$ cat src/rtl/rd_pkg.sv
// rtl/rd_pkg.sv - shared widths and borrow generate/propagate pair for the subtract pipe
package rd_pkg;

  localparam int WIDTH = 16;
  localparam int LOG2W = 4;

  typedef struct packed {
    logic g;
    logic p;
  } gp_t;

endpackage

$ cat src/rtl/rd_prefix_cell.sv
// rtl/rd_prefix_cell.sv - borrow prefix combine operator (hi over lo)
module rd_prefix_cell
  import rd_pkg::*;
(
  input  gp_t gp_hi,
  input  gp_t gp_lo,
  output gp_t gp_out
);

  // a group borrows if its upper half generates, or propagates a borrow from the lower half
  always_comb begin
    gp_out.g = gp_hi.g | (gp_hi.p & gp_lo.g);
    gp_out.p = gp_hi.p & gp_lo.p;
  end

endmodule

$ cat src/rtl/rd_sub_pipe.sv
// rtl/rd_sub_pipe.sv - four-stage prefix-borrow subtractor with global stall
module rd_sub_pipe
  import rd_pkg::gp_t;
#(
  parameter int WIDTH = rd_pkg::WIDTH
) (
  input  logic             clk,
  input  logic             rst_n,
  input  logic [WIDTH-1:0] x,
  input  logic [WIDTH-1:0] y,
  input  logic             bin,
  input  logic             in_valid,
  output logic             in_ready,
  output logic [WIDTH-1:0] diff,
  output logic             bout,
  output logic             zero,
  output logic             ovf,
  output logic             out_valid,
  input  logic             out_ready
);

  // position 0 carries borrow-in, position i+1 carries operand bit i
  gp_t [WIDTH:0] gp0, l1, s1_gp, l2, l4, s2_gp, l8, l16;

  logic             s1_v, s2_v, s3_v;
  logic [WIDTH-1:0] s1_t, s2_t, s3_t;
  logic [1:0]       s1_s, s2_s, s3_s;
  logic [WIDTH:0]   s3_g;
  logic [WIDTH:0]   l16_g, l16_p;
  logic [WIDTH-1:0] diff_c;
  logic             unused_p;

  assign in_ready = !rst_n || !out_valid || out_ready;

  // per-bit borrow generate/propagate, bin as the lowest position
  always_comb begin
    gp0[0] = '{g: bin, p: bin};
    for (int i = 0; i < WIDTH; i++) begin
      gp0[i+1] = '{g: ~x[i] & y[i], p: ~(x[i] ^ y[i])};
    end
  end

  for (genvar j = 0; j <= WIDTH; j++) begin : g_sp1
    if (j >= 1) begin : g_cell
      rd_prefix_cell u_cell (.gp_hi(gp0[j]), .gp_lo(gp0[j-1]), .gp_out(l1[j]));
    end else begin : g_pass
      assign l1[j] = gp0[j];
    end
  end

  for (genvar j = 0; j <= WIDTH; j++) begin : g_sp2
    if (j >= 2) begin : g_cell
      rd_prefix_cell u_cell (.gp_hi(s1_gp[j]), .gp_lo(s1_gp[j-2]), .gp_out(l2[j]));
    end else begin : g_pass
      assign l2[j] = s1_gp[j];
    end
  end

  for (genvar j = 0; j <= WIDTH; j++) begin : g_sp4
    if (j >= 4) begin : g_cell
      rd_prefix_cell u_cell (.gp_hi(l2[j]), .gp_lo(l2[j-4]), .gp_out(l4[j]));
    end else begin : g_pass
      assign l4[j] = l2[j];
    end
  end

  for (genvar j = 0; j <= WIDTH; j++) begin : g_sp8
    if (j >= 8) begin : g_cell
      rd_prefix_cell u_cell (.gp_hi(s2_gp[j]), .gp_lo(s2_gp[j-8]), .gp_out(l8[j]));
    end else begin : g_pass
      assign l8[j] = s2_gp[j];
    end
  end

  for (genvar j = 0; j <= WIDTH; j++) begin : g_sp16
    if (j >= 16) begin : g_cell
      rd_prefix_cell u_cell (.gp_hi(l8[j]), .gp_lo(l8[j-16]), .gp_out(l16[j]));
    end else begin : g_pass
      assign l16[j] = l8[j];
    end
  end

  // only the resolved borrows matter past the last span; group propagate has no consumer
  always_comb begin
    for (int j = 0; j <= WIDTH; j++) begin
      l16_g[j] = l16[j].g;
      l16_p[j] = l16[j].p;
    end
  end
  assign unused_p = ^l16_p;

  // borrow into bit i is the resolved prefix at position i
  assign diff_c = s3_t ^ s3_g[WIDTH-1:0];

  // pipeline registers; everything advances together when the output slot frees up
  always_ff @(posedge clk) begin
    if (!rst_n) begin
      s1_v      <= 1'b0;
      s2_v      <= 1'b0;
      s3_v      <= 1'b0;
      out_valid <= 1'b0;
      diff      <= '0;
      bout      <= 1'b0;
      zero      <= 1'b0;
      ovf       <= 1'b0;
    end else if (in_ready) begin
      s1_v      <= in_valid;
      s1_gp     <= l1;
      s1_t      <= x ^ y;
      s1_s      <= {x[WIDTH-1], y[WIDTH-1]};
      s2_v      <= s1_v;
      s2_gp     <= l4;
      s2_t      <= s1_t;
      s2_s      <= s1_s;
      s3_v      <= s2_v;
      s3_g      <= l16_g;
      s3_t      <= s2_t;
      s3_s      <= s2_s;
      out_valid <= s3_v;
      diff      <= diff_c;
      bout      <= s3_g[WIDTH];
      zero      <= (diff_c == '0);
      ovf       <= (s3_s[1] != s3_s[0]) && (diff_c[WIDTH-1] != s3_s[1]);
    end
  end

endmodule

$ cat config.mk
export PLATFORM = asap7
export DESIGN_NAME = rd_sub_pipe
export DESIGN_NICKNAME = d
export VERILOG_FILES = /design/src/rtl/rd_pkg.sv /design/src/rtl/rd_prefix_cell.sv /design/src/rtl/rd_sub_pipe.sv
export SDC_FILE = /design/constraint.sdc
export NUM_CORES = 1
export LEC_CHECK = 0
export BUFFER_PORTS_ARGS = -buffer_cell BUFx2_ASAP7_75t_R
export CORE_UTILIZATION = 40
export CORNER = BC
export CTS_BUF_LIST = BUFx16f_ASAP7_75t_R
export DETAILED_ROUTE_END_ITERATION = 8
export PLACE_DENSITY = 0.61
export SETUP_SLACK_MARGIN = 5.0
export SYNTH_ARGS = -nofsm -noshare
export SYNTH_HDL_FRONTEND = slang
export SYNTH_HIERARCHICAL = 1
export SYNTH_MINIMUM_KEEP_SIZE = 0
export SYNTH_SLANG_ARGS = --single-unit
$ cat constraint.sdc
# times in ps, capacitances in fF
create_clock -name clk -period 190 [get_ports clk]
set_clock_uncertainty 10 [all_clocks]
set_input_delay 28.5 -clock clk [delete_from_list [all_inputs] [get_ports clk]]
set_output_delay 28.5 -clock clk [all_outputs]
set_load 2 [all_outputs]
Word level (Yosys, flattened, before mapping)
Cells that the tools add are included.
Storage, ports and cells
  memories kept: 0
  register bits: 152
  memory bits (read-only): 0
  word-level logic and storage cells: 294
  output and inout bits: 21
  memory bits (writable): 0
  latch bits: 0
Operators by class
  shift operators: 0
  $mul: 0
  bitwise gates (word level): 212
  order comparisons: 0
  equality and inequality tests: 2
  div/mod/pow operators: 0
  $add $sub $neg: 0
  reductions and logical operators: 7
  muxes and demuxes: 0
Operator list (count)
  $and 1x1->1: 108
  $or 1x1->1: 54
  $not 1->1: 32
  $xor 16x16->16: 2
  $logic_not 16->1: 1
  $xor 1x1->1: 16
  $logic_not 1->1: 2
  $logic_or 1x1->1: 2
  $ne 1x1->1: 2
  $reduce_and 2->1: 1
  $logic_and 1x1->1: 1

Depth between registers and ports, before layout
Gate-level depths: netlist of run 1.
  depth after elaboration: 4
  depth in mapped cells: 6
  mapped depth without buffers: 5

Cells and area by module
The synthesis of run 1 kept the hierarchy.
Modules (own cells, without submodules)
  rd_sub_pipe: instances 1, cells each 681, sequential area each 46.656 sq um, area an instance 92.816 sq um
  rd_prefix_cell: instances 54, cells each 2, sequential area each 0.000 sq um, area an instance 0.190 sq um

Worst setup path after synthesis of run 1
OpenSTA, ideal clock, no wires.
  kind: register -> register
  from: register s3_t[3]
  to: register zero
  stages on the path, launching flop included: 5
  path buffers: 0
  arrival: 135.6 ps
  setup time: 15.0 ps
  slack: 29.4 ps
  cells stage by stage: DFFHQNx1 XOR2x2 OR4x2 OR5x1 OAI21x1
Between the ends
  cells in the longest elaborated chain, start to end: 2
Ends and longest elaborated chain
  start: declaration: RTL line rd_sub_pipe.sv:26  | logic [WIDTH-1:0] s1_t, s2_t, s3_t;
  start signal: assignment: RTL line rd_sub_pipe.sv:117  | s3_t <= s2_t;
  $xor 16x16->16: RTL line rd_sub_pipe.sv:93  | assign diff_c = s3_t ^ s3_g[WIDTH-1:0];
  $logic_not 16->1: RTL line rd_sub_pipe.sv:122  | zero <= (diff_c == '0);
  end signal: assignment: RTL line rd_sub_pipe.sv:122
  end: declaration: RTL line rd_sub_pipe.sv:16  | output logic zero,
No other way between the ends.
A chain may end at the register's enable or synchronous reset.

Worst setup path after layout of run 1
  from: register out_valid
  to: register s1_gp[30] (netlist name)
Between the ends
  cells in the longest elaborated chain, start to end: 4
Ends and longest elaborated chain
  start: declaration: RTL line rd_sub_pipe.sv:18  | output logic out_valid,
  start signal: assignment: RTL line rd_sub_pipe.sv:119  | out_valid <= s3_v;
  $logic_not 1->1: RTL line rd_sub_pipe.sv:33  | assign in_ready = !rst_n || !out_valid || out_ready;
  $logic_or 1x1->1 (2 in series): RTL line rd_sub_pipe.sv:33
  $reduce_and 2->1 (no source line)
  end signal: assignment: RTL line rd_sub_pipe.sv:108  | s1_gp <= l1;
  end: declaration: RTL line rd_sub_pipe.sv:23  | gp_t [WIDTH:0] gp0, l1, s1_gp, l2, l4, s2_gp, l8, l16;
No other way between the ends.

==> summary.txt, run 1 <==
Outcome
  • Status: complete, no violations

Routing
  • Final WL: roughly 1600 um
  • M4 wire length: between 90 and 100 um
  • Routed M2 length: around 720 um
  • Routed M3 length: between 700 and 800 um
  • Antenna Nets Post-Route: 0
  • Via count: about 5.7k
  • DRC viols: 0
  • WL/cell: roughly 1.7 um
  • Detailed Routing Iterations Pass 1: 2
  • Number of DRC markers in iteration 0: between 90 and 100
  • Vias per std cell: 6.12

STA
  • Clock period minus worst slack: roughly 180 ps
  • Slew Limit Fails: 0
  • Slew @ Worst Pin: between 70 and 80 ps
  • Setup TNS: 0 ps
  • Post-route worst setup slack: 7.72 ps
  • Final Hold Vio Count: 0
  • Post-route clock period utilization: 95.9%
  • Achievable frequency: 5490 MHz
  • Slew headroom: 75.7%
  • RSZ-0062 raised after global routing: no
  • Final setup vio count: 0

Critical path
  • Worst path buffer plus inverter count: 4
  • Kind of cell adding the most delay to the critical path: buffers and inverters
  • Critical Path AT: 207 ps
  • CP Cell Sequence: INVx2 -> BUFx3 -> AO21x2 -> BUFx6f -> BUFx6f -> AO21x1
  • WS Path Type: reg2reg
  • Slowest stage delay, CP: 40 ps
  • CP endpoint kind: flip-flop
  • Startpoint types: flip-flop
  • Worst-path maximum fanout: 20
  • Cell mode on critical path: BUFx6f
  • Critical Path RT: ~210 ps
  • Slowest stage cell on the critical path: DFFHQNx1

Power
  • Peak VDD IR: 13,500 uV
  • Leakage: ~74 nW
  • Final Power: 3.79 mW
  • Cell area power density: ~34,000 nW/um^2

Place
  • Area post-placement: approximately 100 sq um
  • Post-Place Worst Slack: 21.2 ps
  • Number of buffers inserted by port buffering: 57
  • RePlAce Congestion: between 0.5 and 0.6
  • Placed insts: around 900
  • HPWL Detailed: 1220 um

GRT
  • GR Util M4: 2.21%
  • GRT overflow: 0
  • Largest net degree at the start of global routing: 44
  • M2 usage: about 16%
  • GR peak layer: M2
  • GR Util M3: approximately 12%
  • Global Route Usage Sum: ~6.6%
  • First-pass GRT wire length: 2610 um
  • Vias in the first global route: 5,433

Floorplanning
  • Die ar.: approximately 310 sq um
  • DIE WIDTH: roughly 18 um
  • Die height: roughly 18 um
  • Initial core utilization: a little over 40%
  • Rows: 57
  • CORE AREA: 239 sq um
  • Ports: 58

Synthesis
  • Avg Cell Area, Syn: 0.132 sq um
  • Syn. warnings: 86
  • Mapped Nets: a little under 800
  • Cells after synthesis: around 740
  • Post-Syn Area: 97.6 sq um

Layout
  • Multi-input logic area: 45.5 sq um
  • Share of post-route cells with drive strength above 1: slightly above 50%
  • Most common cell after layout, fill and taps aside: AND2x2
  • Finished Layout Cells: around 930
  • Fin nets: 842
  • # diodes: 0
  • Area Growth Syn to Fin: 13.8%
  • Post-route design area: around 110 sq um
  • Commonest cells after routing, fill and taps aside: AND2x2 (162), DFFHQNx1 (152), INVx1 (97), AO21x1 (67), BUFx2 (64)
  • Fillcell total: about 1.2k
  • Reg area: approximately 44 sq um

Clock tree
  • Clock Sinks: around 150
  • # H-tree levels: 4
  • CTS Buffer Depth: 2
  • CTS root buf: BUFx16f
  • Skew-Pair Late Insertion Delay: 52 ps
  • Num CTS Buffers: 17
  • CTS tree: built
  • Clk slew on worst S/H paths: ~10 ps

Hold path
  • Hold crit path type: in2reg

Run
  • Max Cap Violations: 0
## state kept, by name (all words and copies together) (netlist names), 2 cells and up
signal and cells:
l16 8, s3_t 16, s2_s 2, s1_t 16, s3_g 17, s1_s 2, diff 16, s3_s 2
s2_gp 18, s2_t 16, s1_gp 30, l2 2
## stage by stage
| stage | util [%] | hold WS (ps) |
|---|---|---|
| after floorplan | - | 20.5 |
| after global placement | 43.2 | 25.4 |
| after detailed placement | 43.2 | 25.8 |
| after CTS | 46.4 | 3.07 |
| after global routing | 46.4 | 3.92 |
| final | 46.4 | 3.75 |
## area by class of cell
cell class / count / share of cell area (%)
clock buffers: 19 / 5.49
clock inverters: 10 / 0.565
inverters: 100 / 3.99
multi-input cells: 453 / 41.0
flip-flops and latches: 152 / 39.9
well taps: 114 / 2.99
repair buffers: 81 / 6.02
## repair_timing
action                                 in CTS  in global routing
setup endpoints to repair                   1                  1
cloned                                      1                  0
hold buffers                                7                  0
resized for setup                           8                  0
setup buffers                               3                  0
endpoints found under the hold margin       5                  0
## worst paths after layout
| check | start | endpoint | slack, ps | cells past startpoint |
|---|---|---|---|---|
| worst max-delay path | out_valid | s1_gp[30] | 8 | 6 |
| worst min-delay path | y[0] | s1_t[0] | 4 | 4 |
| worst max register to register | out_valid | s1_gp[30] | 8 | 6 |
| worst min register to register | s3_v | out_valid | 21 | 1 |
## metal layers
layer,up-vias,part of all wire (%)
M7,-,0
M6,0,0
M5,0,1.8
M4,31,5.8
M3,185,47
M2,3006,46
M1,2468,-
## where the power goes
| group | internal [mW] | switching (mW) | total (mW) | leakage [nW] |
|---|---|---|---|---|
| Combinational | 0.439 | 0.322 | 0.760 | 43.8 |
| Sequential | 1.48 | 0.101 | 1.58 | 23.3 |
| Clock | 0.931 | 0.522 | 1.45 | 6.57 |
## worst reg2reg max path, stage delays in order (launching register included)
cell      delay, ps
DFFHQNx1         40
INVx2            10
BUFx3            15
AO21x2           23
BUFx6f           24
BUFx6f           27
AO21x1           20
Power figures use the tool's default switching activity.
==> run 2, diff against run 1 <==
--- a/config.mk
+++ b/config.mk
@@ -6,11 +6,13 @@
 export NUM_CORES = 1
 export LEC_CHECK = 0
 export BUFFER_PORTS_ARGS = -buffer_cell BUFx2_ASAP7_75t_R
+export CELL_PAD_IN_SITES_DETAIL_PLACEMENT = 0
+export CELL_PAD_IN_SITES_GLOBAL_PLACEMENT = 1
 export CORE_UTILIZATION = 40
 export CORNER = BC
 export CTS_BUF_LIST = BUFx16f_ASAP7_75t_R
 export DETAILED_ROUTE_END_ITERATION = 8
-export PLACE_DENSITY = 0.61
+export PLACE_DENSITY = 0.72
 export SETUP_SLACK_MARGIN = 5.0
 export SYNTH_ARGS = -nofsm -noshare
 export SYNTH_HDL_FRONTEND = slang
==> summary.txt, run 2 (synthesis gave the netlist of run 1 again) <==
Place
  • Placed insts: ~900
  • Number of buffers inserted by port buffering: 57
  • HPWL Detailed: ~1200 um
  • RePlAce Congestion: about 0.52

STA
  • Slew Limit Fails: 0
  • Final setup vio count: 0
  • RSZ-0062 raised after global routing: yes
  • Final Hold Vio Count: 0
  • Achievable frequency: between 5000 and 6000 MHz
  • Slew headroom: between 70% and 80%
  • Clock period minus worst slack: around 180 ps
  • Slew @ Worst Pin: roughly 77 ps
  • Setup TNS: 0 ps
  • Post-route clock period utilization: between 90% and 100%

Floorplanning
  • Ports: a little under 60
  • CORE AREA: 239 sq um
  • Die ar.: between 300 and 400 sq um
  • Initial core utilization: around two fifths
  • DIE WIDTH: approximately 18 um
  • Die height: around 18 um
  • Rows: 57

Clock tree
  • Clock Sinks: approximately 150
  • Num CTS Buffers: 17
  • Skew-Pair Late Insertion Delay: 48 ps
  • Clk slew on worst S/H paths: roughly 10 ps
  • CTS Buffer Depth: 2
  • CTS root buf: BUFx16f
  • # H-tree levels: 4
  • CTS tree: built

Critical path
  • Startpoint types: flip-flop
  • Critical Path AT: approximately 210 ps
  • R2r endpoint: s1_gp[20]
  • Worst-path maximum fanout: 70
  • CP endpoint kind: flip-flop
  • Crit path to: s1_gp[20]
  • Worst reg2reg setup slack: 8 ps
  • Critical Path Start: out_valid
  • WS Path Type: reg2reg
  • Reg2reg start: out_valid
  • Critical Path RT: 221 ps
  • Cell count of the worst reg-to-reg path: 5

Layout
  • Commonest cells after routing, fill and taps aside: AND2x2 (161), DFFHQNx1 (152), INVx1 (97), AO21x1 (67), BUFx2 (63)
  • Finished Layout Cells: 928
  • Most common cell after layout, fill and taps aside: AND2x2
  • Area Growth Syn to Fin: 16.2%
  • Share of post-route cells with drive strength above 1: 51.2%
  • Util after Layout: 47.4%
  • # diodes: 0
  • Fillcell total: 1,176
  • Max reg flops: 30
  • Fin nets: ~840
  • Largest registers: s1_gp (30), s2_gp (18), s3_g (17)
  • Most flop-heavy register: s1_gp

GRT
  • Vias in the first global route: 5,520
  • Largest net degree at the start of global routing: just over 70
  • First-pass GRT wire length: between 2000 and 3000 um
  • Global Route Usage Sum: approximately 6.5%
  • GRT overflow: 0

Outcome
  • Status: complete, no violations

Hold path
  • Hold crit path type: in2reg

Routing
  • Final WL: about 1600 um
  • Vias per std cell: roughly 6.1
  • Number of DRC markers in iteration 0: a little over 100
  • Antenna Nets Post-Route: 0
  • DRC viols: 0
  • Detailed Routing Iterations Pass 1: 2
  • Via count: 5,615
  • WL/cell: ~1.7 um

Power
  • Peak VDD IR: around 13,000 uV
  • Cell area power density: roughly 35,000 nW/um^2
  • Leakage: roughly 75 nW

Run
  • Max Cap Violations: 0
-- run 2: changes by cell type in the layout (fill, tap and decap cells not counted), moves of 2 or more --
cell,delta
BUFx24,+2
BUFx6f,-3
BUFx3,-2
CKINVDCx6p67,+2
CKINVDCx5p33,+3
INVx2,-6
INVx3,-2
NAND2x2,+4
NAND2x1,-4
INVx6,+4
-- run 2: worst min path at each step --
stage                endpoint     start  cells past startpoint  slack [ps]
finish                   s1_v  in_valid                      3           3
detailed placement   s1_t[15]  s1_t[15]                      1          26
global route             s1_v  in_valid                      3           2
floorplan           out_valid     rst_n                      2          20
CTS                      s1_v  in_valid                      3           2
global placement     s1_t[15]  s1_t[15]                      1          25
-- run 2: cell type report --
type	instances	area, sq um	share of cell area, %
multi-input cells	453	45.8	40.4
flip-flops and latches	152	44.3	39.1
repair buffers	77	6.87	6.06
clock buffers	19	6.09	5.38
inverters	100	4.42	3.90
well taps	114	3.32	2.93
clock inverters	13	2.52	2.22
-- run 2: stage by stage --
step	instance area [sq um]	power, mW	setup WS, ps	hold WS (ps)
6_report	113	3.95	8.33	3.42
5_1_grt	113	4.05	6.02	1.70
4_1_cts	113	3.97	1.89	1.92
3_5_place_dp	104	2.38	12.9	25.8
3_3_place_gp	104	2.37	9.54	25.5
2_1_floorplan	97.6	2.25	29.4	20.5
-- run 2: per-layer routing --
| metal | up-vias | GRT usage, % | routed length, um |
|---|---|---|---|
| M1 | 2463 | - | - |
| M2 | 2958 | 15.3 | 715 |
| M3 | 164 | 12.7 | 737 |
| M4 | 30 | 1.97 | 81 |
| M5 | 0 | 1.96 | 35 |
| M6 | 0 | 0 | 0 |
| M7 | - | 0 | 0 |
-- run 2: worst max-delay path, cell delays in order (launching register included) --
cell	delay, ps
DFFHQNx1	41
INVx2	9
BUFx6f	14
AO21x2	24
BUFx24	26
AO21x1	28
-- run 2: power breakdown --
part           switching [mW]  internal, mW
combinational           0.325         0.443
sequential              0.103          1.48
clock                   0.629         0.970
total                    1.06          2.89
-- run 2: timing repair --
action,CTS,global route
endpoints found under the hold margin,5,0
pin swaps,0,10
hold buffers,7,0
gates cloned,0,0
setup buffers,4,0
resized for setup,3,6
setup endpoints to repair,1,36
==> run 3, diff against run 2 <==
--- a/config.mk
+++ b/config.mk
@@ -6,13 +6,11 @@
 export NUM_CORES = 1
 export LEC_CHECK = 0
 export BUFFER_PORTS_ARGS = -buffer_cell BUFx2_ASAP7_75t_R
-export CELL_PAD_IN_SITES_DETAIL_PLACEMENT = 0
-export CELL_PAD_IN_SITES_GLOBAL_PLACEMENT = 1
 export CORE_UTILIZATION = 40
 export CORNER = BC
 export CTS_BUF_LIST = BUFx16f_ASAP7_75t_R
 export DETAILED_ROUTE_END_ITERATION = 8
-export PLACE_DENSITY = 0.72
+export PLACE_DENSITY_LB_ADDON = 0.3
 export SETUP_SLACK_MARGIN = 5.0
 export SYNTH_ARGS = -nofsm -noshare
 export SYNTH_HDL_FRONTEND = slang
==> summary.txt, run 3 (synthesis gave the netlist of run 1 again) <==
Power
  • Cell area power density: roughly 33,000 nW/um^2
  • Peak VDD IR: between 10,000 and 15,000 uV
  • Leakage: 72.9 nW

Layout
  • Fin nets: approximately 840
  • # diodes: 0
  • Most common cell after layout, fill and taps aside: AND2x2
  • Largest registers: s1_gp (30), s2_gp (18), s3_g (17)
  • Util after Layout: about 46%
  • Max reg flops: 30
  • Fillcell total: between 1k and 1.5k
  • Finished Layout Cells: approximately 930
  • Share of post-route cells with drive strength above 1: 50.4%
  • Most flop-heavy register: s1_gp
  • Area Growth Syn to Fin: 13.3%
  • Commonest cells after routing, fill and taps aside: AND2x2 (162), DFFHQNx1 (152), INVx1 (100), AO21x1 (67), BUFx2 (65)

Clock tree
  • Clk slew on worst S/H paths: roughly 10 ps
  • CTS root buf: BUFx16f
  • Skew-Pair Late Insertion Delay: roughly 55 ps
  • CTS Buffer Depth: 2
  • CTS tree: built
  • # H-tree levels: 4
  • Num CTS Buffers: 17
  • Clock Sinks: 152

Critical path
  • WS Path Type: reg2reg
  • Critical Path Start: out_valid
  • Critical Path AT: between 150 and 200 ps
  • Worst-path maximum fanout: 64
  • Critical Path RT: about 210 ps
  • Slowest stage cell on the critical path: DFFHQNx1
  • Startpoint types: flip-flop
  • Slowest stage delay, CP: ~40 ps
  • Reg2reg start: out_valid
  • CP endpoint kind: flip-flop
  • CP Cell Sequence: INVx2 -> BUFx3 -> AO21x2 -> BUFx24 -> NAND2x1 -> OA21x2

Floorplanning
  • CORE AREA: roughly 240 sq um
  • Ports: 58
  • DIE WIDTH: between 15 and 20 um
  • Die height: approximately 18 um
  • Initial core utilization: approximately two fifths
  • Rows: 57
  • Die ar.: 310 sq um

Routing
  • Via count: 5,546
  • WL/cell: around 1.6 um
  • Final WL: around 1500 um
  • Antenna Nets Post-Route: 0
  • Detailed Routing Iterations Pass 1: 3
  • Vias per std cell: about 6.0
  • Number of DRC markers in iteration 0: 127
  • DRC viols: 0

STA
  • Achievable frequency: 5740 MHz
  • Clock period minus worst slack: 174 ps
  • Worst Hold Slack: 2.11 ps
  • Slew @ Worst Pin: ~76 ps
  • RSZ-0062 raised after global routing: no
  • Slew headroom: approximately 76%
  • Final setup vio count: 0
  • Post-route worst setup slack: about 16 ps
  • Setup TNS: 0 ps
  • Post-route clock period utilization: just over 90%
  • Final Hold Vio Count: 0
  • Slew Limit Fails: 0

GRT
  • Vias in the first global route: 5,167
  • GRT overflow: 0
  • Global Route Usage Sum: under 10%
  • First-pass GRT wire length: approximately 2500 um
  • Largest net degree at the start of global routing: 65

Place
  • Post-Place Worst Slack: between 20 and 25 ps
  • Placed insts: 891
  • HPWL Detailed: 1170 um
  • Number of buffers inserted by port buffering: 57
  • RePlAce Congestion: roughly 0.52

Run
  • Max Cap Violations: 0

Hold path
  • Hold_sp: y[1]
  • Hold crit path type: in2reg

Outcome
  • Status: complete, no violations
==> run 3: cell types whose count changed in the layout (fill, tap and decap cells not counted), moves of 3 or more <==
cell / before / now
INVx2: 3 / 10
BUFx3: 6 / 11
INVx6: 4 / 0
NAND2x1: 12 / 16
NAND2x2: 4 / 0
CKINVDCx5p33: 3 / 0
INVx1: 97 / 100
==> run 3: metal layers <==
metal  GRT usage, %  routed length, um  vias to the layer above
M1                -                  -                     2469
M7                0                  0                        -
M3             11.5                681                      145
M2             15.6                719                     2902
M4             1.92                 76                       30
M6                0                  0                        0
M5             1.94                 30                        0
==> run 3: layout make-up <==
cell class                      count  area, sq um  share of cell area (%)
Timing Repair Buffer               82         6.84                    6.19
Inverter                          100         4.43                    4.01
Tap cell                          114         3.32                    3.01
Sequential cell                   152         44.3                    40.1
Multi-Input combinational cell    453         45.5                    41.2
Clock inverter                     11        0.598                   0.541
Clock buffer                       17         5.45                    4.93
==> run 3: worst paths after layout <==
| path | endpoint | slack (ps) | cells past startpoint |
|---|---|---|---|
| setup reg to reg | s3_g[7] | 16 | 6 |
| setup / recovery | s3_g[7] | 16 | 6 |
| hold / removal | s1_t[1] | 2 | 4 |
| hold reg to reg | s1_t[13] | 26 | 1 |
==> run 3: critical path, delay by kind of cell, from the launching register on <==
kind | cells | cell delay [ps]
buf+inv | 3 | 47
flops | 1 | 40
compound gates | 2 | 40
simple gates | 1 | 15
==> run 3: per-stage QoR <==
stage / total power, mW / cell area, sq um
2_1_floorplan: 2.25 / 97.6
6_report: 3.67 / 111
3_3_place_gp: 2.37 / 104
4_1_cts: 3.69 / 110
5_1_grt: 3.78 / 111
3_5_place_dp: 2.37 / 104
==> run 3: repair_timing <==
item | in CTS | in global routing
gates resized for setup | 5 | 2
endpoints found under the hold margin | 5 | 1
setup buffers | 2 | 0
hold buffers | 7 | 2
endpoints found under the setup margin | 1 | 1
==> run 3: report_power, final <==
group / switching, mW / internal, mW
clock: 0.496 / 0.836
sequential: 0.101 / 1.48
combinational: 0.319 / 0.441
